The PDK used here is IHP SG13G2 with a modified .lib file: the timing, capacitance and power values were changed, while the .lef, .gds and wire RC files are unchanged. All results below are for the modified .lib, and differ from what the original PDK gives.

==> src/rtl/garbage_queue.sv <==
// garbage_queue: turns lines_sent increases into outgoing attacks, queues incoming garbage, feeds rows after no-clear locks.
// Define GARBAGE_CANCEL_EN to let outgoing lines cancel queued incoming garbage before sending.
module garbage_queue #(
   parameter int DEPTH = 8,
   parameter int PLAYFIELD_COLS = 10,
   parameter int MAX_INSERT = 8
) (
   input  logic       clk,
   input  logic       rst_l,
   input  logic       game_start,
   input  logic [9:0] lines_sent,
   input  logic       lock_done,
   input  logic       lock_cleared,
   input  logic       recv_valid,
   input  logic [3:0] recv_count,
   input  logic [3:0] recv_hole,
   output logic       recv_ready,
   output logic       send_valid,
   output logic [9:0] send_count,
   input  logic       send_ready,
   output logic       insert_valid,
   output logic [3:0] insert_hole,
   input  logic       insert_ready,
   output logic [7:0] garbage_pending
);
   localparam int AW = $clog2(DEPTH);
   localparam int BW = $clog2(MAX_INSERT + 1);
   localparam logic [AW:0] FULL_OCC = (AW+1)'(DEPTH);
   localparam logic [4:0] COLS = 5'(PLAYFIELD_COLS);
   localparam logic [3:0] HOLE_MAX = 4'(PLAYFIELD_COLS - 1);
   typedef enum logic [1:0] {IDLE, CANCEL, SEND, INSERT} state_t;
   state_t state;
   logic [7:0] mem [DEPTH];
   logic [AW-1:0] head, tail;
   logic [AW:0] occ;
   logic [9:0] lines_sent_q, rem, delta;
   logic [BW-1:0] budget;
   logic insert_req;
   logic [7:0] pending, removed;
   logic [3:0] head_count, hole_in, new_count;
   logic empty, push, pop, dec, ins_hs, cancel_step, cancel_pop;
   assign empty = occ == '0;
   assign head_count = mem[head][7:4];
   assign recv_ready = occ != FULL_OCC && !game_start;
   assign push = recv_valid && recv_ready && recv_count != 4'd0;
   assign hole_in = {1'b0, recv_hole} >= COLS ? HOLE_MAX : recv_hole;
   assign delta = lines_sent - lines_sent_q;
   assign send_valid = state == SEND;
   assign send_count = send_valid ? rem : '0;
   assign insert_valid = state == INSERT && !empty && budget != '0;
   assign insert_hole = insert_valid ? mem[head][3:0] : 4'd0;
   assign garbage_pending = pending;
   assign ins_hs = insert_valid && insert_ready;
`ifdef GARBAGE_CANCEL_EN
   assign cancel_step = state == CANCEL && !empty && rem != '0;
`else
   assign cancel_step = 1'b0;
`endif
   assign cancel_pop = cancel_step && rem >= {6'd0, head_count};
   assign pop = cancel_pop || (ins_hs && head_count == 4'd1);
   assign dec = (cancel_step && !cancel_pop) || (ins_hs && head_count != 4'd1);
   // a partial cancel only happens with rem < head_count, so rem fits in 4 bits there
   assign new_count = cancel_step ? head_count - rem[3:0] : head_count - 4'd1;
   assign removed = cancel_pop ? {4'd0, head_count} : cancel_step ? {4'd0, rem[3:0]} : {7'd0, ins_hs};
   always_ff @(posedge clk) begin
      if (push) mem[tail] <= {recv_count, hole_in};
      if (dec) mem[head][7:4] <= new_count;
   end
   always_ff @(posedge clk or negedge rst_l) begin
      if (!rst_l) begin
         state <= IDLE;
         head <= '0;
         tail <= '0;
         occ <= '0;
         lines_sent_q <= '0;
         rem <= '0;
         budget <= '0;
         insert_req <= 1'b0;
         pending <= '0;
      end else if (game_start) begin
         state <= IDLE;
         head <= '0;
         tail <= '0;
         occ <= '0;
         lines_sent_q <= '0;
         rem <= '0;
         insert_req <= 1'b0;
         pending <= '0;
      end else begin
         if (push) tail <= tail + 1'b1;
         if (pop) head <= head + 1'b1;
         occ <= occ + (AW+1)'(push) - (AW+1)'(pop);
         pending <= pending + {4'd0, push ? recv_count : 4'd0} - removed;
         insert_req <= (lock_done && !lock_cleared) || (insert_req && !(state == IDLE && delta == '0));
         case (state)
            IDLE:
               if (delta != '0) begin
                  state <= CANCEL;
                  rem <= delta;
                  lines_sent_q <= lines_sent;
               end else if (insert_req) begin
                  state <= INSERT;
                  budget <= BW'(MAX_INSERT);
               end
            CANCEL:
               if (!cancel_step) state <= rem != '0 ? SEND : IDLE;
               else rem <= cancel_pop ? rem - {6'd0, head_count} : '0;
            SEND:
               if (send_ready) state <= IDLE;
            default:
               if (!insert_valid) state <= IDLE;
               else if (ins_hs) budget <= budget - 1'b1;
         endcase
      end
   end
endmodule

==> config.mk <==
export PLATFORM = ihp-sg13g2
export DESIGN_NAME = garbage_queue
export DESIGN_NICKNAME = d
export VERILOG_FILES = /design/src/rtl/garbage_queue.sv
export SDC_FILE = /design/constraint.sdc
export NUM_CORES = 1
export LEC_CHECK = 0
export ABC_AREA = 1
export BUFFER_PORTS_ARGS = -buffer_cell sg13g2_buf_2
export CORE_AREA = 18 18 166 169
export CTS_CLUSTER_DIAMETER = 80
export DETAILED_ROUTE_END_ITERATION = 12
export DIE_AREA = 0 0 184 187
export HOLD_SLACK_MARGIN = 0.05
export LIB_FILES = /design/modified/sg13g2_stdcell_typ_1p20V_25C.lib
export PLACE_DENSITY_LB_ADDON = 0.08
export SETUP_SLACK_MARGIN = 0.5
export SLEW_MARGIN = 20
export SYNTH_ARGS = -nofsm -noshare
export SYNTH_HDL_FRONTEND = slang
export SYNTH_SLANG_ARGS = --single-unit
==> constraint.sdc <==
create_clock -name clk -period 1.8 [get_ports clk]
set_input_delay 0.36 -clock clk [delete_from_list [all_inputs] [get_ports clk]]
set_output_delay 0.36 -clock clk [all_outputs]
set_load 0.03 [all_outputs]
==> ihp-sg13g2_excerpts/config.mk <==
# Excerpt of ihp-sg13g2/config.mk
# The design's config.mk overrides what is set with ?=.
export DONT_USE_CELLS += \
sg13g2_lgcp_1 \
sg13g2_sighold \
sg13g2_slgcp_1 \
sg13g2_dfrbp_2
export IO_PLACER_V ?= Metal2
export IO_PLACER_H ?= Metal3
export CORE_MARGIN ?= 17.5
export PLACE_DENSITY ?= 0.65
export MIN_ROUTING_LAYER    ?= Metal2
export MAX_ROUTING_LAYER    ?= Metal5
==> ihp-sg13g2_excerpts/tech.lef <==
# Excerpt of ihp-sg13g2/lef/sg13g2_tech.lef
LAYER Metal1
  TYPE ROUTING ;
  DIRECTION HORIZONTAL ;
  PITCH 0.42 ;
  WIDTH 0.16 ;
END Metal1
LAYER Metal2
  TYPE ROUTING ;
  DIRECTION VERTICAL ;
  PITCH 0.48 ;
  WIDTH 0.20 ;
END Metal2
LAYER Metal3
  TYPE ROUTING ;
  DIRECTION HORIZONTAL ;
  PITCH 0.42 ;
  WIDTH 0.20 ;
END Metal3
LAYER Metal4
  TYPE ROUTING ;
  DIRECTION VERTICAL ;
  PITCH 0.48 ;
  WIDTH 0.20 ;
END Metal4
LAYER Metal5
  TYPE ROUTING ;
  DIRECTION HORIZONTAL ;
  PITCH 0.42 ;
  WIDTH 0.20 ;
END Metal5
# Excerpt of ihp-sg13g2/lef/sg13g2_stdcell.lef
SITE CoreSite
  CLASS CORE ;
  SIZE 0.48 BY 3.78 ;
END CoreSite
==> ihp-sg13g2_excerpts/setRC.tcl <==
# Excerpt of ihp-sg13g2/setRC.tcl
# Resistance in kohm and capacitance in pF, per um of wire. Final timing uses extracted values instead.
set_layer_rc -layer Metal2 -resistance 2.53519E-03 -capacitance 1.69121E-04
set_layer_rc -layer Metal3 -resistance 1.54329E-03 -capacitance 1.82832E-04
set_layer_rc -layer Metal4 -resistance 6.31424E-04 -capacitance 1.66454E-04
set_layer_rc -layer Metal5 -resistance 6.84051E-04 -capacitance 8.57431E-05
set_wire_rc -signal -resistance 2.07259E-03 -capacitance 1.73072E-04
set_wire_rc -clock -resistance 2.48603E-03 -capacitance 1.44812E-04
==> ihp-sg13g2_excerpts/modified/cells.lib <==
/* modified .lib (not the original values) */
/* Excerpt of the modified library that the flow read. It holds, for a selection of cell families,
   the type with the most instances after synthesis of the first run. Some cells of the worst setup
   path after synthesis of the first run are included. Some of that path's arcs have their delay
   table, with only the index points near the path's slews and loads. Where several tables fit an
   arc's edges, the slowest sets its delay; tables that set no delay on this path are left out. The
   other tables are samples, cut to their first index points. Everything else is left out. */
/* /design/modified/sg13g2_stdcell_typ_1p20V_25C.lib (modified) */
library (sg13g2_stdcell_typ_1p20V_25C) {
  delay_model : table_lookup;
  capacitive_load_unit (1,pf);
  leakage_power_unit : "1pW";
  time_unit : "1ns";
  voltage_unit : "1V";
  nom_voltage : 1.2;
  power_lut_template (POWER_7x7ds1) {
    variable_1 : input_transition_time;
    variable_2 : total_output_net_capacitance;
  }
  lu_table_template (TIMING_DELAY_7x7ds1) {
    variable_1 : input_net_transition;
    variable_2 : total_output_net_capacitance;
  }
  power_lut_template (passive_POWER_7x1ds1) {
    variable_1 : input_transition_time;
  }
  cell (sg13g2_a21oi_1) {
    area : 9.072;
    cell_leakage_power : 155.689;
    pin (Y) {
      direction : "output";
      function : "!((A1*A2)+B1)";
      timing () {
        related_pin : "A1";
        timing_sense : negative_unate;
        timing_type : combinational;
        cell_rise (TIMING_DELAY_7x7ds1) {
          index_1 ("0.0186, 0.0966, 0.174");
          index_2 ("0.001, 0.0234, 0.039");
          values ( \
            "0.050663, 0.192999, 0.290235", \
            "0.0784596, 0.228055, 0.325749", \
            "0.0936755, 0.257528, 0.356465" \
          );
        }
      }
      internal_power () {
        related_pin : "B1";
        rise_power (POWER_7x7ds1) {
          index_1 ("0.0186, 0.0966, 0.174");
          index_2 ("0.001, 0.0234");
          values ( \
            "0.0019843, 0.00238021", \
            "0.00193171, 0.00216001", \
            "0.00206797, 0.00209228" \
          );
        }
      }
    }
    pin (A1) {
      direction : "input";
      capacitance : 0.00452088;
    }
    pin (A2) {
      direction : "input";
      capacitance : 0.00457424;
    }
    pin (B1) {
      direction : "input";
      capacitance : 0.00431743;
    }
  }
  cell (sg13g2_and2_1) {
    area : 9.072;
    cell_leakage_power : 145.867;
    pin (X) {
      direction : "output";
      function : "(A*B)";
      timing () {
        related_pin : "A";
        timing_sense : positive_unate;
        timing_type : combinational;
        cell_fall (TIMING_DELAY_7x7ds1) {
          index_1 ("0.0186, 0.0966");
          index_2 ("0.001, 0.0234");
          values ( \
            "0.072167, 0.143741", \
            "0.11512, 0.188479" \
          );
        }
      }
    }
    pin (A) {
      direction : "input";
      capacitance : 0.0032799;
    }
    pin (B) {
      direction : "input";
      capacitance : 0.00327159;
    }
  }
  cell (sg13g2_buf_2) {
    area : 9.072;
    cell_leakage_power : 172.468;
    pin (X) {
      direction : "output";
      function : "A";
      timing () {
        related_pin : "A";
        timing_sense : positive_unate;
        timing_type : combinational;
        cell_rise (TIMING_DELAY_7x7ds1) {
          index_1 ("0.0186, 0.0966");
          index_2 ("0.001, 0.0468");
          values ( \
            "0.045976, 0.103486", \
            "0.0766769, 0.135073" \
          );
        }
      }
    }
    pin (A) {
      direction : "input";
      capacitance : 0.0039027;
    }
  }
  cell (sg13g2_dfrbpq_1) {
    area : 48.9888;
    cell_leakage_power : 617.724;
    pin (Q) {
      direction : "output";
      function : "IQ";
      timing () {
        related_pin : "CLK";
        timing_sense : non_unate;
        timing_type : rising_edge;
        cell_rise (TIMING_DELAY_7x7ds1) {
          index_1 ("0.0186, 0.0966, 0.174");
          index_2 ("0.001, 0.0234, 0.039");
          values ( \
            "0.211021, 0.299101, 0.357577", \
            "0.261742, 0.350598, 0.409231", \
            "0.296395, 0.385088, 0.443706" \
          );
        }
      }
    }
    pin (CLK) {
      direction : "input";
      capacitance : 0.00357289;
      internal_power () {
        rise_power (passive_POWER_7x1ds1) {
          index_1 ("0.0186, 0.0966");
          values ( \
            "0.0106049, 0.0102341" \
          );
        }
      }
    }
    pin (D) {
      direction : "input";
      capacitance : 0.00183131;
    }
    pin (RESET_B) {
      direction : "input";
      capacitance : 0.00656179;
    }
    ff (IQ,IQN) {
      clear : "RESET_B'";
      clocked_on : "CLK";
      next_state : "D";
    }
  }
  cell (sg13g2_inv_1) {
    area : 5.4432;
    cell_leakage_power : 81.2741;
    pin (Y) {
      direction : "output";
      function : "!(A)";
    }
    pin (A) {
      direction : "input";
      capacitance : 0.00326889;
    }
  }
  cell (sg13g2_inv_2) {
    area : 7.2576;
    pin (Y) {
      direction : "output";
      function : "!(A)";
      timing () {
        related_pin : "A";
        timing_sense : negative_unate;
        timing_type : combinational;
        cell_rise (TIMING_DELAY_7x7ds1) {
          index_1 ("0.0186, 0.0966");
          index_2 ("0.001, 0.0468");
          values ( \
            "0.01967, 0.0927323", \
            "0.0370299, 0.139388" \
          );
        }
      }
    }
    pin (A) {
      direction : "input";
      capacitance : 0.00646936;
    }
  }
  cell (sg13g2_mux2_1) {
    area : 18.144;
    cell_leakage_power : 288.217;
    pin (X) {
      direction : "output";
      function : "(!S*A0)+(S*A1)";
      timing () {
        related_pin : "A0";
        timing_sense : positive_unate;
        timing_type : combinational;
        cell_rise (TIMING_DELAY_7x7ds1) {
          index_1 ("0.0186, 0.0966, 0.174");
          index_2 ("0.001, 0.0234");
          values ( \
            "0.0598771, 0.1134", \
            "0.0867929, 0.140568", \
            "0.105109, 0.159561" \
          );
        }
      }
    }
    pin (A0) {
      direction : "input";
      capacitance : 0.00383716;
    }
    pin (A1) {
      direction : "input";
      capacitance : 0.00398076;
    }
    pin (S) {
      direction : "input";
      capacitance : 0.00696943;
    }
  }
  cell (sg13g2_nand2_1) {
    area : 7.2576;
    cell_leakage_power : 68.2463;
    pin (Y) {
      direction : "output";
      function : "!(A*B)";
    }
    pin (A) {
      direction : "input";
      capacitance : 0.00412688;
    }
    pin (B) {
      direction : "input";
      capacitance : 0.00425871;
    }
  }
  cell (sg13g2_nand2_2) {
    area : 10.8864;
    pin (Y) {
      direction : "output";
      function : "!(A*B)";
      timing () {
        related_pin : "A";
        timing_sense : negative_unate;
        timing_type : combinational;
        cell_fall (TIMING_DELAY_7x7ds1) {
          index_1 ("0.0966, 0.174, 0.3294, 0.6408");
          index_2 ("0.001, 0.0468");
          values ( \
            "0.0608302, 0.212356", \
            "0.0755743, 0.257304", \
            "0.0954194, 0.328021", \
            "0.124176, 0.433414" \
          );
        }
      }
    }
    pin (A) {
      direction : "input";
      capacitance : 0.00799602;
    }
    pin (B) {
      direction : "input";
      capacitance : 0.00816978;
    }
  }
  cell (sg13g2_nor2_1) {
    area : 7.2576;
    cell_leakage_power : 65.5096;
    pin (Y) {
      direction : "output";
      function : "!(A+B)";
      timing () {
        related_pin : "B";
        timing_sense : negative_unate;
        timing_type : combinational;
        cell_fall (TIMING_DELAY_7x7ds1) {
          index_1 ("0.0186, 0.0966, 0.174");
          index_2 ("0.001, 0.0234");
          values ( \
            "0.0199642, 0.0671039", \
            "0.0393088, 0.109001", \
            "0.0496347, 0.140283" \
          );
        }
      }
      internal_power () {
        related_pin : "B";
        rise_power (POWER_7x7ds1) {
          index_1 ("0.0186, 0.0966, 0.174");
          index_2 ("0.001, 0.0234");
          values ( \
            "0.00154586, 0.001835", \
            "0.00148813, 0.00165971", \
            "0.00159477, 0.0016444" \
          );
        }
      }
    }
    pin (A) {
      direction : "input";
      capacitance : 0.00334475;
    }
    pin (B) {
      direction : "input";
      capacitance : 0.00321097;
    }
  }
  cell (sg13g2_nor2_2) {
    area : 10.8864;
    pin (Y) {
      direction : "output";
      function : "!(A+B)";
      timing () {
        related_pin : "B";
        timing_sense : negative_unate;
        timing_type : combinational;
        cell_fall (TIMING_DELAY_7x7ds1) {
          index_1 ("0.0186, 0.0966");
          index_2 ("0.001, 0.0234");
          values ( \
            "0.017979, 0.0433255", \
            "0.0351563, 0.0792153" \
          );
        }
      }
    }
    pin (A) {
      direction : "input";
      capacitance : 0.00638365;
    }
    pin (B) {
      direction : "input";
      capacitance : 0.00616475;
    }
  }
  cell (sg13g2_o21ai_1) {
    area : 9.072;
    cell_leakage_power : 119.042;
    pin (Y) {
      direction : "output";
      function : "!((A1+A2)*B1)";
      timing () {
        related_pin : "A1";
        timing_sense : negative_unate;
        timing_type : combinational;
        cell_rise (TIMING_DELAY_7x7ds1) {
          index_1 ("0.0186, 0.0966, 0.174");
          index_2 ("0.001, 0.0234, 0.039");
          values ( \
            "0.0842203, 0.28177, 0.41704", \
            "0.120139, 0.3226, 0.458227", \
            "0.143494, 0.357544, 0.493667" \
          );
        }
      }
    }
    pin (A1) {
      direction : "input";
      capacitance : 0.00495618;
    }
    pin (A2) {
      direction : "input";
      capacitance : 0.00491068;
    }
    pin (B1) {
      direction : "input";
      capacitance : 0.00471816;
    }
  }
  cell (sg13g2_or2_1) {
    area : 9.072;
    cell_leakage_power : 171.194;
    pin (X) {
      direction : "output";
      function : "(A+B)";
      timing () {
        related_pin : "A";
        timing_sense : positive_unate;
        timing_type : combinational;
        cell_rise (TIMING_DELAY_7x7ds1) {
          index_1 ("0.0186, 0.0966, 0.174");
          index_2 ("0.001, 0.0234");
          values ( \
            "0.074404, 0.16149", \
            "0.12346, 0.211237", \
            "0.155096, 0.24402" \
          );
        }
      }
    }
    pin (A) {
      direction : "input";
      capacitance : 0.00293781;
    }
    pin (B) {
      direction : "input";
      capacitance : 0.00273357;
    }
  }
  cell (sg13g2_tiehi) {
    area : 7.2576;
    cell_leakage_power : 63.292;
    pin (L_HI) {
      direction : "output";
      function : "1";
    }
  }
  cell (sg13g2_xor2_1) {
    area : 14.5152;
    cell_leakage_power : 190.362;
    pin (X) {
      direction : "output";
      function : "(A^B)";
      timing () {
        related_pin : "B";
        timing_sense : positive_unate;
        timing_type : combinational;
        when : "!A";
        cell_fall (TIMING_DELAY_7x7ds1) {
          index_1 ("0.174, 0.3294");
          index_2 ("0.001, 0.0234");
          values ( \
            "0.108081, 0.15986", \
            "0.132489, 0.186796" \
          );
        }
      }
    }
    pin (A) {
      direction : "input";
      capacitance : 0.00764121;
    }
    pin (B) {
      direction : "input";
      capacitance : 0.00683036;
    }
  }
}
# results with the modified .lib
# Cells and area after synthesis of the first run, for the excerpt's cell types
[synth_cells_by_type] cell="nor2_1" n=212 area_um2=1538.6
[synth_cells_by_type] cell="inv_1" n=138 area_um2=751.2
[synth_cells_by_type] cell="dfrbpq_1" n=109 area_um2=5339.8
[synth_cells_by_type] cell="a21oi_1" n=104 area_um2=943.5
[synth_cells_by_type] cell="nand2_1" n=26 area_um2=188.7
[synth_cells_by_type] cell="nor2_2" n=24 area_um2=261.3
[synth_cells_by_type] cell="o21ai_1" n=23 area_um2=208.7
[synth_cells_by_type] cell="xor2_1" n=15 area_um2=217.7
[synth_cells_by_type] cell="inv_2" n=12 area_um2=87.1
[synth_cells_by_type] cell="nand2_2" n=8 area_um2=87.1
[synth_cells_by_type] cell="buf_2" n=8 area_um2=72.6
[synth_cells_by_type] cell="mux2_1" n=1 area_um2=18.1
[synth_cells_by_type] cell="and2_1" n=1 area_um2=9.1
[synth_cells_by_type] cell="or2_1" n=1 area_um2=9.1
[synth_cells_by_type] cell="tiehi" n=1 area_um2=7.3
[synth_cells_by_type] cell="other types (17)" n=187 area_um2=2075.2
[synth_cells_by_type] cell="all cells" n=870 area_um2=11814.9

# Worst setup path after synthesis of the first run, arc by arc
# No wires, ideal clock.
[synth_launch] kind="flip-flop to flip-flop" launch_clk_at_ns=0.0000
[synth_path_arcs] cell="dfrbpq_1" pins="CLK to Q" edge_in_out="rise to rise" input_slew_ns=0.0000 fanout=4 load_cap_pF=0.0172 arc_delay_ns=0.2623 out_arrival_ns=0.2623
[synth_path_arcs] cell="nor2_2" pins="A to Y" edge_in_out="rise to fall" input_slew_ns=0.1068 fanout=2 load_cap_pF=0.0131 arc_delay_ns=0.0682 out_arrival_ns=0.3305
[synth_path_arcs] cell="inv_2" pins="A to Y" edge_in_out="fall to rise" input_slew_ns=0.0441 fanout=3 load_cap_pF=0.0110 arc_delay_ns=0.0435 out_arrival_ns=0.3740
[synth_path_arcs] cell="nor3_1" pins="C to Y" edge_in_out="rise to fall" input_slew_ns=0.0377 fanout=2 load_cap_pF=0.0097 arc_delay_ns=0.0463 out_arrival_ns=0.4203
[synth_path_arcs] cell="nor3_2" pins="B to Y" edge_in_out="fall to rise" input_slew_ns=0.0552 fanout=4 load_cap_pF=0.0459 arc_delay_ns=0.2538 out_arrival_ns=0.6741
[synth_path_arcs] cell="nand2_2" pins="A to Y" edge_in_out="rise to fall" input_slew_ns=0.2878 fanout=6 load_cap_pF=0.0342 arc_delay_ns=0.2486 out_arrival_ns=0.9227
[synth_path_arcs] cell="xor2_1" pins="B to X" edge_in_out="fall to fall" input_slew_ns=0.1952 fanout=2 load_cap_pF=0.0085 arc_delay_ns=0.1289 out_arrival_ns=1.0516
[synth_path_arcs] cell="nor2b_2" pins="A to Y" edge_in_out="fall to rise" input_slew_ns=0.0794 fanout=3 load_cap_pF=0.0096 arc_delay_ns=0.0678 out_arrival_ns=1.1195
[synth_path_arcs] cell="nor2b_2" pins="B_N to Y" edge_in_out="rise to rise" input_slew_ns=0.0615 fanout=3 load_cap_pF=0.0129 arc_delay_ns=0.1226 out_arrival_ns=1.2420
[synth_path_arcs] cell="nor2_2" pins="B to Y" edge_in_out="rise to fall" input_slew_ns=0.0704 fanout=1 load_cap_pF=0.0061 arc_delay_ns=0.0379 out_arrival_ns=1.2800
[synth_path_arcs] cell="nor2b_2" pins="A to Y" edge_in_out="fall to rise" input_slew_ns=0.0323 fanout=3 load_cap_pF=0.0098 arc_delay_ns=0.0556 out_arrival_ns=1.3356
[synth_path_arcs] cell="nor2_1" pins="B to Y" edge_in_out="rise to fall" input_slew_ns=0.0549 fanout=1 load_cap_pF=0.0061 arc_delay_ns=0.0420 out_arrival_ns=1.3776
[synth_path_arcs] cell="nor2b_2" pins="A to Y" edge_in_out="fall to rise" input_slew_ns=0.0366 fanout=2 load_cap_pF=0.0096 arc_delay_ns=0.0561 out_arrival_ns=1.4338
[synth_path_arcs] cell="nor2_2" pins="B to Y" edge_in_out="rise to fall" input_slew_ns=0.0547 fanout=4 load_cap_pF=0.0126 arc_delay_ns=0.0435 out_arrival_ns=1.4772
[synth_path_arcs] cell="nor2_1" pins="B to Y" edge_in_out="fall to rise" input_slew_ns=0.0373 fanout=2 load_cap_pF=0.0066 arc_delay_ns=0.0681 out_arrival_ns=1.5453
[synth_path_arcs] cell="nor2_1" pins="B to Y" edge_in_out="rise to fall" input_slew_ns=0.0687 fanout=2 load_cap_pF=0.0064 arc_delay_ns=0.0473 out_arrival_ns=1.5926
[synth_path_arcs] cell="and2_1" pins="A to X" edge_in_out="fall to fall" input_slew_ns=0.0355 fanout=1 load_cap_pF=0.0031 arc_delay_ns=0.0882 out_arrival_ns=1.6808
[synth_path_arcs] cell="nor3_1" pins="C to Y" edge_in_out="fall to rise" input_slew_ns=0.0297 fanout=1 load_cap_pF=0.0018 arc_delay_ns=0.0600 out_arrival_ns=1.7408
[synth_path_end] arrival_time_ns=1.7408 required_time_ns=1.6259 path_slack_ns=-0.1149

# results with the modified .lib
==> results of run 1 <==
[layout by cell type, fill, tap and decap left out, drive strengths merged]
cell	count
o21ai	23
or2	1
nor3	64
nor2b	52
a22oi	12
xor2	15
xnor2	13
nand2	34
nand3	3
and2	1
nor4	7
inv	170
a221oi	13
nor2	236
dfrbpq	109
tiehi	64
a21oi	105
mux2	1
buf	329
[Yosys cell counts, types with 7 or more instances]
cell and n:
sg13g2_a22oi_1 12, sg13g2_buf_2 8, sg13g2_xor2_1 15, sg13g2_dfrbpq_1 109, sg13g2_inv_1 138, sg13g2_nor3_1 58, sg13g2_a21oi_1 104, sg13g2_o21ai_1 23
sg13g2_nand2_2 8, sg13g2_nor2_1 212, sg13g2_nor2_2 24, sg13g2_a221oi_1 13, sg13g2_inv_2 12, sg13g2_nor2b_1 46, sg13g2_buf_1 7, sg13g2_xnor2_1 13
sg13g2_nand2_1 26
[flip-flops by register name (all words and copies together), names as in the netlist]
signal           count
garbage_pending      8
budget               4
head                 3
rem                 10
state                2
lines_sent_q        10
insert_req           1
mem                 64
occ                  4
tail                 3
[worst max-delay path, cell delays in order (launching register included)]
cell	delay [ns]
sg13g2_dfrbpq_2	0.26
sg13g2_xor2_1	0.12
sg13g2_nor2_2	0.06
sg13g2_nor3_2	0.14
sg13g2_nor3_2	0.07
sg13g2_nor2_2	0.06
sg13g2_xnor2_1	0.11
sg13g2_nand2_1	0.15
sg13g2_nor2_2	0.11
sg13g2_nand2_2	0.10
sg13g2_nor2_2	0.08
sg13g2_nand2_2	0.09
sg13g2_nor2_2	0.09
sg13g2_nor2_2	0.05
sg13g2_nor3_2	0.17
sg13g2_inv_2	0.13
sg13g2_nor2b_1	0.09
sg13g2_nor2_1	0.05
[path summary, 6_finish.rpt]
kind,from,slack (ns),endpoint
worst min-delay path,lock_done,0.28,insert_req$_DFF_PN0_
worst max register to register,lines_sent_q[1]$_DFFE_PN0P_,-0.29,budget[3]$_DFFE_PN0P_
min in group asynchronous,rst_l,0.35,insert_req$_DFF_PN0_
max in group asynchronous,rst_l,1.04,garbage_pending[2]$_DFF_PN0_
worst max-delay path,lines_sent_q[1]$_DFFE_PN0P_,-0.29,budget[3]$_DFFE_PN0P_
worst min register to register,mem[3][2]$_DFFE_PP_,0.39,mem[3][2]$_DFFE_PP_
[area by class of cell]
class	count	area (um2)	area share
inverters	158	1040	0.0605
flip-flops and latches	109	5360	0.311
repair buffers	309	3270	0.189
clock inverters	12	65.3	0.00379
clock buffers	20	777	0.0450
multi-input cells	580	6280	0.364
tie cells	64	464	0.0269
[metrics by stage]
step	instance area, um2	power (mW)	instances
floorplan	12700	5.29	933
global placement	13900	5.78	1089
detailed placement	13900	5.86	1089
CTS	16100	7.86	1204
global route	17300	8.57	1252
finish	17300	8.20	1252
[cell families after synthesis]
| group | count (synthesis) |
|---|---|
| muxes | 1 |
| xor gates and xnor gates | 28 |
| other | 1 |
| DFF | 109 |
| AOI/OAI and AO/OA | 153 |
| buffers and inverters | 180 |
| and+or+nand+nor | 398 |
[power by group through the flow]
stage | clock network, mW | registers, mW | logic, mW
global route | 1.86 | 4.13 | 2.58
global placement | 0 | 4.07 | 1.70
detailed placement | 0 | 4.09 | 1.77
floorplan | 0 | 4.07 | 1.22
finish | 1.74 | 4.09 | 2.37
CTS | 1.77 | 4.07 | 2.01
[routing by layer]
layer | vias up | share of wire
Metal1 | 3530 | -
Metal2 | 3114 | 0.56
Metal3 | 252 | 0.38
Metal4 | 2 | 0.064
Metal5 | - | 0.00021
[repair_timing]
item	in CTS	in global routing
resized for setup	153	165
endpoints found under the setup margin	123	125
setup buffers	83	48
pin swaps	47	55
==> metrics.txt, run 1 <==
total wire length=between 20000 and 30000 um; total number of vias=6898; total clock buffers created by CTS=17; number of max-cap violations=0; depth of the most critical reg-to-reg path=17; fraction of the mapped netlist area in compound gates=0.126; height of the chip=between 150 and 200 um; wire length of the first global-routing pass=roughly 41000 um; synthesis-to-layout area growth=46.1%; CTS root buffer=sg13g2_buf_8; fraction of final layout cells sized beyond drive strength 1=0.405; overall fraction of global-route tracks in use=0.104; initial drt markers=471; final worst clock skew=~0.0052 ns; source-to-sink clock delay at the later pin of the worst-skew pair=just under 0.3 ns; largest area contributor in the netlist=sg13g2_dfrbpq_1; unrepaired setup endpoints after global routing=yes; final HPWL from detailed placement=about 18000 um; per-cell routed wire length=roughly 22 um; clock period minus final worst setup slack=~2.1 ns; antenna-violating nets left=0; Metal3 layer wire length in the routed design=roughly 11000 um; CP Launch Type=flip-flop; share of the synthesized area in the top cell type=0.452; Worst Path Max Fanout=4; main combinational cell family by area after synthesis=simple AND/OR/NAND/NOR gates; final setup violation count=70; worst min path class=input port to flip-flop; DIE WIDTH=between 150 and 200 um; NumNets Final=approximately 1300; CORE AREA=roughly 22000 um2; number of standard cells after synthesis=870; DRC=0; power dissipated by switching net loads=2.79 mW; slack of the critical path=-0.294 ns; quantity of I/O buffers inserted on ports=50; power share of the combinational group=0.289; outcome=finished, violations left; via count of the first global-routing pass=~6600; Max Clock Freq=approximately 480 MHz; sequential fraction of the synthesis area=0.452; RePlAce Congestion=0.461; total routed wire length on the Metal2 layer=about 16000 um; fill cell count=roughly 870; Hold Crit Depth=3; Total Die Area=between 30000 and 40000 um2; Metal2 track demand over resource=0.287; Avg Inst Size Synth=between 10 and 15 um2; Site Rows=39; sum of negative setup slack=-14.33 ns; number of sinks driven by the clock tree=between 100 and 150; share of synthesized area spent on multiplexers=0.00154; Taps Inserted=0; kind of critical path=flip-flop to flip-flop; global route overflow=0; Post-Synthesis Cell Area=11800 um2; Metal3 track utilization from global routing=0.144; Place WS=-0.239 ns; CTS clk-pin slew, worst paths=about 0.030 ns; crit end category=flip-flop; antenna violations before repair=0; WP data arrival=2.23 ns; hold violation count in the final report=0; part of the total power dissipated in the clock network=0.212; final-report max-slew violation count=0; XOR/XNOR share of the synthesized area=0.0344; area share of and/or/nand/nor cells after synthesis=0.282; final worst hold slack=approximately 0.28 ns; switching part of the total power=0.340; sum of Metal4 wire segment lengths after detailed routing=between 1500 and 2000 um; number of I/O pins=around 50; antenna fix cells=0; via count normalized by instance count=5.51; count of different cell masters after synthesis=32; Metal4 Use GR=0.00266; failing checks=fanout limit, setup timing; maximum number of pins on one net before global-route repair=17; IR drop worst, VDD=~21 mV; hold-fix buffer count after cts=0; required time at the endpoint of the critical path=about 1.9 ns; CTS tree=built; sequential power share=0.499; final standard cell utilization of the core=0.794; Clock Tree Buf Depth=2; synth warn=1; Initial Util=0.544; Pre-antenna DRT Iters=5; leading cell types by total area after synthesis=sg13g2_dfrbpq_1, sg13g2_nor2_1, sg13g2_a21oi_1; worst relative slew slack=0.721; Pwr Density=~480 nW/um2; number of max-fanout violations in the final report=1; H-tree depth=4; Post-synth top flop=sg13g2_dfrbpq_1; busiest metal layer after global routing=Metal2; Slew @ Worst Pin=roughly 0.7 ns; final clock period utilization by the worst path=1.16; count of state elements after synthesis=about 110; static leakage=approximately 450 nW; cell-internal power=between 5 and 6 mW
Power figures use the tool's default switching activity.
==> run 2: changes to the inputs <==
--- a/config.mk
+++ b/config.mk
@@ -11,7 +11,7 @@
 export CTS_CLUSTER_DIAMETER = 80
 export DETAILED_ROUTE_END_ITERATION = 12
 export DIE_AREA = 0 0 184 187
-export HOLD_SLACK_MARGIN = 0.05
+export HOLD_SLACK_MARGIN = 0.1
 export LIB_FILES = /design/modified/sg13g2_stdcell_typ_1p20V_25C.lib
 export PLACE_DENSITY_LB_ADDON = 0.08
 export SETUP_SLACK_MARGIN = 0.5
@@ -19,3 +19,4 @@
 export SYNTH_ARGS = -nofsm -noshare
 export SYNTH_HDL_FRONTEND = slang
 export SYNTH_SLANG_ARGS = --single-unit
+export TNS_END_PERCENT = 5
==> constraint.sdc (replaced) <==
create_clock -name clk -period 2 [get_ports clk]
set_input_delay 0.4 -clock clk [delete_from_list [all_inputs] [get_ports clk]]
set_output_delay 0.4 -clock clk [all_outputs]
set_load 0.03 [all_outputs]
# results with the modified .lib
==> run 2 against run 1 <==
Compared with the run above: the run still ends with fanout limit, setup timing unresolved; register-to-register slack improved by 0.25 ns; utilization fell by 11 points; sequential share of layout area up 5.0 points; routed wire length is 21% lower; global-route usage is 1.8 points lower; worst hold slack improved by 0.034 ns; maximum frequency rose by 2.5%; non-clock buffer count shrank 115; power is 18% lower; via count shrank 13%; worst setup slack better by 0.25 ns; critical endpoint is now occ[3]$_DFF_PN0_.
==> metrics.txt, run 2 (synthesis gave the netlist of run 1 again) <==
CTS clk-pin slew, worst paths=approximately 0.030 ns; CP Launch Type=flip-flop; register with the most flip-flops=mem; switching part of the total power=0.312; Slew @ Worst Pin=~0.46 ns; Pwr Density=~460 nW/um2; per-cell routed wire length=approximately 20 um; required time at the endpoint of the critical path=between 2 and 2.5 ns; fill cell count=between 1000 and 1500; wire length of the first global-routing pass=between 30000 and 40000 um; Initial Util=0.544; antenna-violating nets left=0; Taps Inserted=0; final setup violation count=8; Clock Tree Buf Depth=2; total clock buffers created by CTS=17; clock period minus final worst setup slack=roughly 2 ns; final worst clock skew=between 0.006 and 0.007 ns; NumNets Final=between 1000 and 1500; Largest regs=mem x64, lines_sent_q x10, rem x10; total wire length=around 22000 um; sum of Metal4 wire segment lengths after detailed routing=between 900 and 1000 um; final HPWL from detailed placement=about 17000 um; Max Clock Freq=489 MHz; crit end category=flip-flop; DIE WIDTH=around 180 um; power share of the combinational group=0.233; antenna fix cells=0; power dissipated by switching net loads=2.11 mW; initial drt markers=~250; most common cell after layout, fill and taps aside=sg13g2_nor2_1; failing checks=fanout limit, setup timing; number of I/O pins=between 50 and 60; list of cells traversed by the critical path=inv_8 > nor2_2 > buf_2 > buf_2 > a22oi_1 > nor2_2 > nor4_2 > nand2_2 > nor2_2 > nand2_2 > nor2_2 > xnor2_1 > nand2_2 > nor3_2 > nor2_1 > nor2b_1 > nor3_1; Largest register FFs=64; kind of critical path=flip-flop to flip-flop; Place WS=-0.0830 ns; part of the total power dissipated in the clock network=0.229; global route overflow=0; hold-fix buffer count after cts=0; Worst Path Max Fanout=4; height of the chip=between 150 and 200 um; Site Rows=39; via count normalized by instance count=~5.3; final clock period utilization by the worst path=1.02; number of max-cap violations=0; slack of the critical path=-0.0430 ns; Total Die Area=roughly 34000 um2; synthesis-to-layout area growth=25.4%; static leakage=about 550 nW; final standard cell utilization of the core=0.682; commonest cells after routing, fill and taps aside=sg13g2_nor2_1, sg13g2_inv_1, sg13g2_buf_1, sg13g2_dfrbpq_1, sg13g2_a21oi_1; post-layout instance count excluding filler cells=1137; number of buffer and inverter instances along the worst setup path=3; CORE AREA=roughly 22000 um2; worst relative slew slack=0.816; maximum number of pins on one net before global-route repair=17; overall fraction of global-route tracks in use=0.0861; total number of vias=5984; number of sinks driven by the clock tree=~110; WP data arrival=about 2.2 ns; delay of the slowest cell on the worst path=0.31 ns; cell count after placement=~1100; cell type group with the largest total delay on the critical path=simple AND/OR/NAND/NOR gates; antenna violations before repair=0; quantity of I/O buffers inserted on ports=50; DRC=0; final cell area excluding filler cells=around 15000 um2; fraction of final layout cells sized beyond drive strength 1=0.216; final-report max-slew violation count=0; Most Frequent Cell on Critical Path=sg13g2_nor2_2; via count of the first global-routing pass=5892; cell-internal power=4.65 mW; sequential power share=0.538; critical-path cell with the highest stage delay=sg13g2_dfrbpq_2; Placement Cell Area=approximately 13000 um2; number of max-fanout violations in the final report=1; H-tree depth=4; total routed wire length on the Metal2 layer=11800 um; hold violation count in the final report=0; IR drop worst, VDD=10.4 mV; unrepaired setup endpoints after global routing=yes; RePlAce Congestion=slightly below 0.5; CTS tree=built; source-to-sink clock delay at the later pin of the worst-skew pair=0.29 ns; CTS root buffer=sg13g2_buf_8; Pre-antenna DRT Iters=4; Metal3 layer wire length in the routed design=between 9000 and 10000 um; outcome=finished, violations left; worst min path class=input port to flip-flop
==> run 2: cell count changes in the layout (fill, tap and decap cells not counted), sizes merged <==
cell  previous run  this run
buf            329       214
==> run 2: repair_timing <==
item,in CTS,in global routing
setup endpoints to repair,119,122
setup buffers,11,32
pin swaps,6,47
resized for setup,6,85
==> run 2: cell type report <==
cell class                 instances  area, um2  area share
multi-input combinational        580       5480       0.370
clock inverter                    12       65.3     0.00441
tie                               64        464      0.0313
inverter                         158        994      0.0671
clock buffer                      20        777      0.0524
timing repair buffer             194       1690       0.114
sequential                       109       5350       0.361
==> run 2: worst register-to-register path, stage by stage, from the launching register on <==
cell	delay, ns
sg13g2_dfrbpq_2	0.31
sg13g2_inv_8	0.04
sg13g2_nor2_2	0.03
sg13g2_buf_2	0.07
sg13g2_buf_2	0.07
sg13g2_a22oi_1	0.13
sg13g2_nor2_2	0.07
sg13g2_nor4_2	0.18
sg13g2_nand2_2	0.14
sg13g2_nor2_2	0.11
sg13g2_nand2_2	0.12
sg13g2_nor2_2	0.09
sg13g2_xnor2_1	0.13
sg13g2_nand2_2	0.13
sg13g2_nor3_2	0.12
sg13g2_nor2_1	0.05
sg13g2_nor2b_1	0.05
sg13g2_nor3_1	0.04
==> run 2: path summary, 6_finish.rpt <==
| path | start | to | slack (ns) | cells past startpoint |
|---|---|---|---|---|
| worst max-delay path | head[0]$_DFFE_PN0P_ | occ[3]$_DFF_PN0_ | -0.04 | 17 |
| worst min-delay path | lock_done | insert_req$_DFF_PN0_ | 0.31 | 3 |
| worst max register to register | head[0]$_DFFE_PN0P_ | occ[3]$_DFF_PN0_ | -0.04 | 17 |
| worst min register to register | garbage_pending[0]$_DFF_PN0_ | garbage_pending[0]$_DFF_PN0_ | 0.39 | 2 |
| max in group asynchronous | rst_l | occ[0]$_DFF_PN0_ | 1.12 | 3 |
| min in group asynchronous | rst_l | budget[0]$_DFFE_PN0P_ | 0.35 | 1 |
==> run 2: metal layers <==
layer / vias to the layer above / part of all wire / global-route usage
Metal3: 126 / 0.43 / 0.136
Metal2: 2563 / 0.53 / 0.215
Metal5: - / 0 / 0
Metal1: 3295 / - / -
Metal4: 0 / 0.042 / 0.00293
==> run 2: power by group through the flow <==
| stage | logic (mW) | registers [mW] | clock network (mW) |
|---|---|---|---|
| after floorplan | 1.00 | 3.64 | 0 |
| after global placement | 1.42 | 3.66 | 0 |
| after detailed placement | 1.43 | 3.66 | 0 |
| after CTS | 1.46 | 3.64 | 1.58 |
| after global routing | 1.76 | 3.68 | 1.66 |
| final | 1.57 | 3.64 | 1.54 |
==> run 2: metrics by stage <==
step | hold slack (ns) | power, mW | setup TNS, ns
after global placement | 0.383 | 5.07 | -0.194
after detailed placement | 0.388 | 5.09 | -1.72
after global routing | 0.304 | 7.10 | -4.79
after floorplan | 0.365 | 4.65 | 0
final | 0.311 | 6.76 | -0.129
after CTS | 0.300 | 6.67 | 0
==> run 3: changes to the inputs <==
--- a/config.mk
+++ b/config.mk
@@ -7,10 +7,10 @@
 export LEC_CHECK = 0
 export ABC_AREA = 1
 export BUFFER_PORTS_ARGS = -buffer_cell sg13g2_buf_2
-export CORE_AREA = 18 18 166 169
+export CORE_AREA = 18 18 159 162
 export CTS_CLUSTER_DIAMETER = 80
 export DETAILED_ROUTE_END_ITERATION = 12
-export DIE_AREA = 0 0 184 187
+export DIE_AREA = 0 0 177 180
 export HOLD_SLACK_MARGIN = 0.1
 export LIB_FILES = /design/modified/sg13g2_stdcell_typ_1p20V_25C.lib
 export PLACE_DENSITY_LB_ADDON = 0.08
# results with the modified .lib
==> run 3 against run 2 <==
Compared with the run above: the run still ends with fanout limit, setup timing unresolved; die area fell by 7.4%; utilization rose by 7.4 points; register-to-register slack got worse by 0.09 ns; clock skew rose by 0.0063 ns; final area rose by 0.34%; first-iteration DRC count rose by 60%; power rose by 2.0%; worst hold slack barely moved; flip-flop and latch count did not move; worst setup slack got worse by 0.087 ns; largest power group unchanged; highest routed layer is now Metal5.
==> metrics.txt, run 3 (synthesis gave the netlist of run 1 again) <==
WP data arrival=between 2 and 2.5 ns; Total Die Area=31900 um2; Max Used Layer=Metal5; launch instance of the worst min-delay path=lock_done; cell count after placement=around 1100; Site Rows=37; worst relative slew slack=0.799; commonest cells after routing, fill and taps aside=sg13g2_nor2_1, sg13g2_inv_1, sg13g2_dfrbpq_1, sg13g2_buf_1, sg13g2_a21oi_1; worst min path class=input port to flip-flop; per-cell routed wire length=about 21 um; beginning of the critical path=head[0]$_DFFE_PN0P_; clock period minus final worst setup slack=~2.1 ns; total number of vias=around 6300; final setup violation count=28; kind of critical path=flip-flop to flip-flop; initial drt markers=406; CORE AREA=slightly below 20000 um2; final worst clock skew=between 0.01 and 0.015 ns; Largest regs=mem x64, lines_sent_q x10, rem x10; Largest register FFs=64; NumNets Final=around 1100; unrepaired setup endpoints after global routing=yes; Max Clock Freq=roughly 470 MHz; register with the most flip-flops=mem; CTS tree=built; Pre-antenna DRT Iters=5; fraction of final layout cells sized beyond drive strength 1=0.252; Taps Inserted=0; Slew @ Worst Pin=about 0.50 ns; Place WS=-0.0969 ns; Worst Path Max Fanout=5; hold-fix buffer count after cts=0; most common cell after layout, fill and taps aside=sg13g2_nor2_1; final HPWL from detailed placement=~18000 um; antenna violations before repair=0; final-report max-slew violation count=0; total routed wire length on the Metal2 layer=between 10000 and 15000 um; crit end category=flip-flop; total wire length=around 23000 um; CTS clk-pin slew, worst paths=0.03 ns; antenna fix cells=0; Placement Cell Area=13200 um2; antenna-violating nets left=0; global route overflow=0; final cell area excluding filler cells=~15000 um2; via count normalized by instance count=5.63; sum of negative setup slack=-1.20 ns; maximum number of pins on one net before global-route repair=17; sum of Metal4 wire segment lengths after detailed routing=about 1400 um; wire length of the first global-routing pass=~38000 um; via count of the first global-routing pass=6216; synthesis-to-layout area growth=25.8%; outcome=finished, violations left; slack of the critical path=-0.130 ns; final clock period utilization by the worst path=1.07; hold violation count in the final report=0; required time at the endpoint of the critical path=between 2 and 2.5 ns; final worst hold slack=just over 0.3 ns; total clock buffers created by CTS=17; number of max-fanout violations in the final report=1; DRC=0; post-layout instance count excluding filler cells=between 1000 and 1500; DIE WIDTH=around 180 um; number of sinks driven by the clock tree=109; failing checks=fanout limit, setup timing; source-to-sink clock delay at the later pin of the worst-skew pair=around 0.30 ns; overall fraction of global-route tracks in use=0.101; Pwr Density=about 460 nW/um2; Crit Reg-Reg Startpoint=head[0]$_DFFE_PN0P_; H-tree depth=4; number of I/O pins=51; IR drop worst, VDD=roughly 16 mV; number of max-cap violations=0; Metal3 layer wire length in the routed design=9400 um; Initial Util=0.601; quantity of I/O buffers inserted on ports=50; CTS root buffer=sg13g2_buf_8; Clock Tree Buf Depth=2; height of the chip=180 um; static leakage=about 420 nW; RePlAce Congestion=around 0.52; CP Launch Type=flip-flop
## run 3: changes by cell type in the layout (fill, tap and decap cells not counted), moves of 4 or more
cell | before | now
sg13g2_a21oi_1 | 99 | 79
sg13g2_a21oi_2 | 6 | 26
sg13g2_buf_1 | 104 | 90
sg13g2_buf_2 | 82 | 75
sg13g2_nor2_1 | 189 | 170
sg13g2_nor2_2 | 47 | 66
sg13g2_nor2b_1 | 37 | 41
sg13g2_nor2b_2 | 15 | 11
sg13g2_nor3_1 | 47 | 41
sg13g2_nor3_2 | 17 | 23
## run 3: area by class of cell
class                      count  area, um2
clock buffer                  20        777
tie                           64        464
multi-input combinational    580       5690
fill                         885       4800
clock inverter                11       59.9
timing repair buffer         175       1560
sequential                   109       5360
inverter                     158        963
## run 3: critical path, cell delays in order (launching register included)
cell	delay, ns
sg13g2_dfrbpq_2	0.29
sg13g2_buf_8	0.09
sg13g2_inv_8	0.03
sg13g2_nor2_2	0.17
sg13g2_inv_8	0.05
sg13g2_nor2_2	0.13
sg13g2_a22oi_1	0.11
sg13g2_inv_1	0.07
sg13g2_nor2b_2	0.04
sg13g2_nand2_2	0.06
sg13g2_buf_1	0.07
sg13g2_buf_1	0.07
sg13g2_buf_1	0.07
sg13g2_buf_2	0.06
sg13g2_buf_1	0.06
sg13g2_buf_1	0.06
sg13g2_buf_2	0.06
sg13g2_nor2_2	0.03
sg13g2_xnor2_1	0.11
sg13g2_inv_2	0.10
sg13g2_buf_8	0.08
sg13g2_a21oi_2	0.06
sg13g2_o21ai_1	0.09
## run 3: worst paths after layout
| kind | slack (ns) | to | cells after the start |
|---|---|---|---|
| worst max-delay path | -0.13 | mem[3][7]$_DFFE_PP_ | 22 |
| worst max register to register | -0.13 | mem[3][7]$_DFFE_PP_ | 22 |
| max in group asynchronous | 1.06 | lines_sent_q[0]$_DFFE_PN0P_ | 3 |
| worst min register to register | 0.40 | rem[1]$_DFFE_PN0P_ | 1 |
| min in group asynchronous | 0.39 | garbage_pending[6]$_DFF_PN0_ | 1 |
| worst min-delay path | 0.31 | insert_req$_DFF_PN0_ | 3 |
## run 3: repair_timing
action / in CTS / in global routing
setup endpoints to repair: 120 / 120
setup buffers: 23 / 12
gates resized for setup: 105 / 25
pin swaps: 52 / 36
## run 3: stage by stage
stage | total power [mW] | utilization
4_1_cts | 6.85 | 0.747
6_report | 6.90 | 0.756
5_1_grt | 7.22 | 0.756
3_3_place_gp | 5.05 | 0.671
3_5_place_dp | 5.12 | 0.671
2_1_floorplan | 4.65 | -
## run 3: report_power, final
| part | internal (mW) | total, mW | switching [mW] |
|---|---|---|---|
| combinational | 0.536 | 1.68 | 1.14 |
| clock | 0.726 | 1.55 | 0.826 |
| sequential | 3.40 | 3.66 | 0.261 |
| total | 4.67 | 6.90 | 2.23 |
## run 3: layer usage
metal | up-vias | global-route usage
Metal3 | 262 | 0.151
Metal5 | - | 0
Metal1 | 3258 | -
Metal2 | 2763 | 0.261
Metal4 | 4 | 0.00248
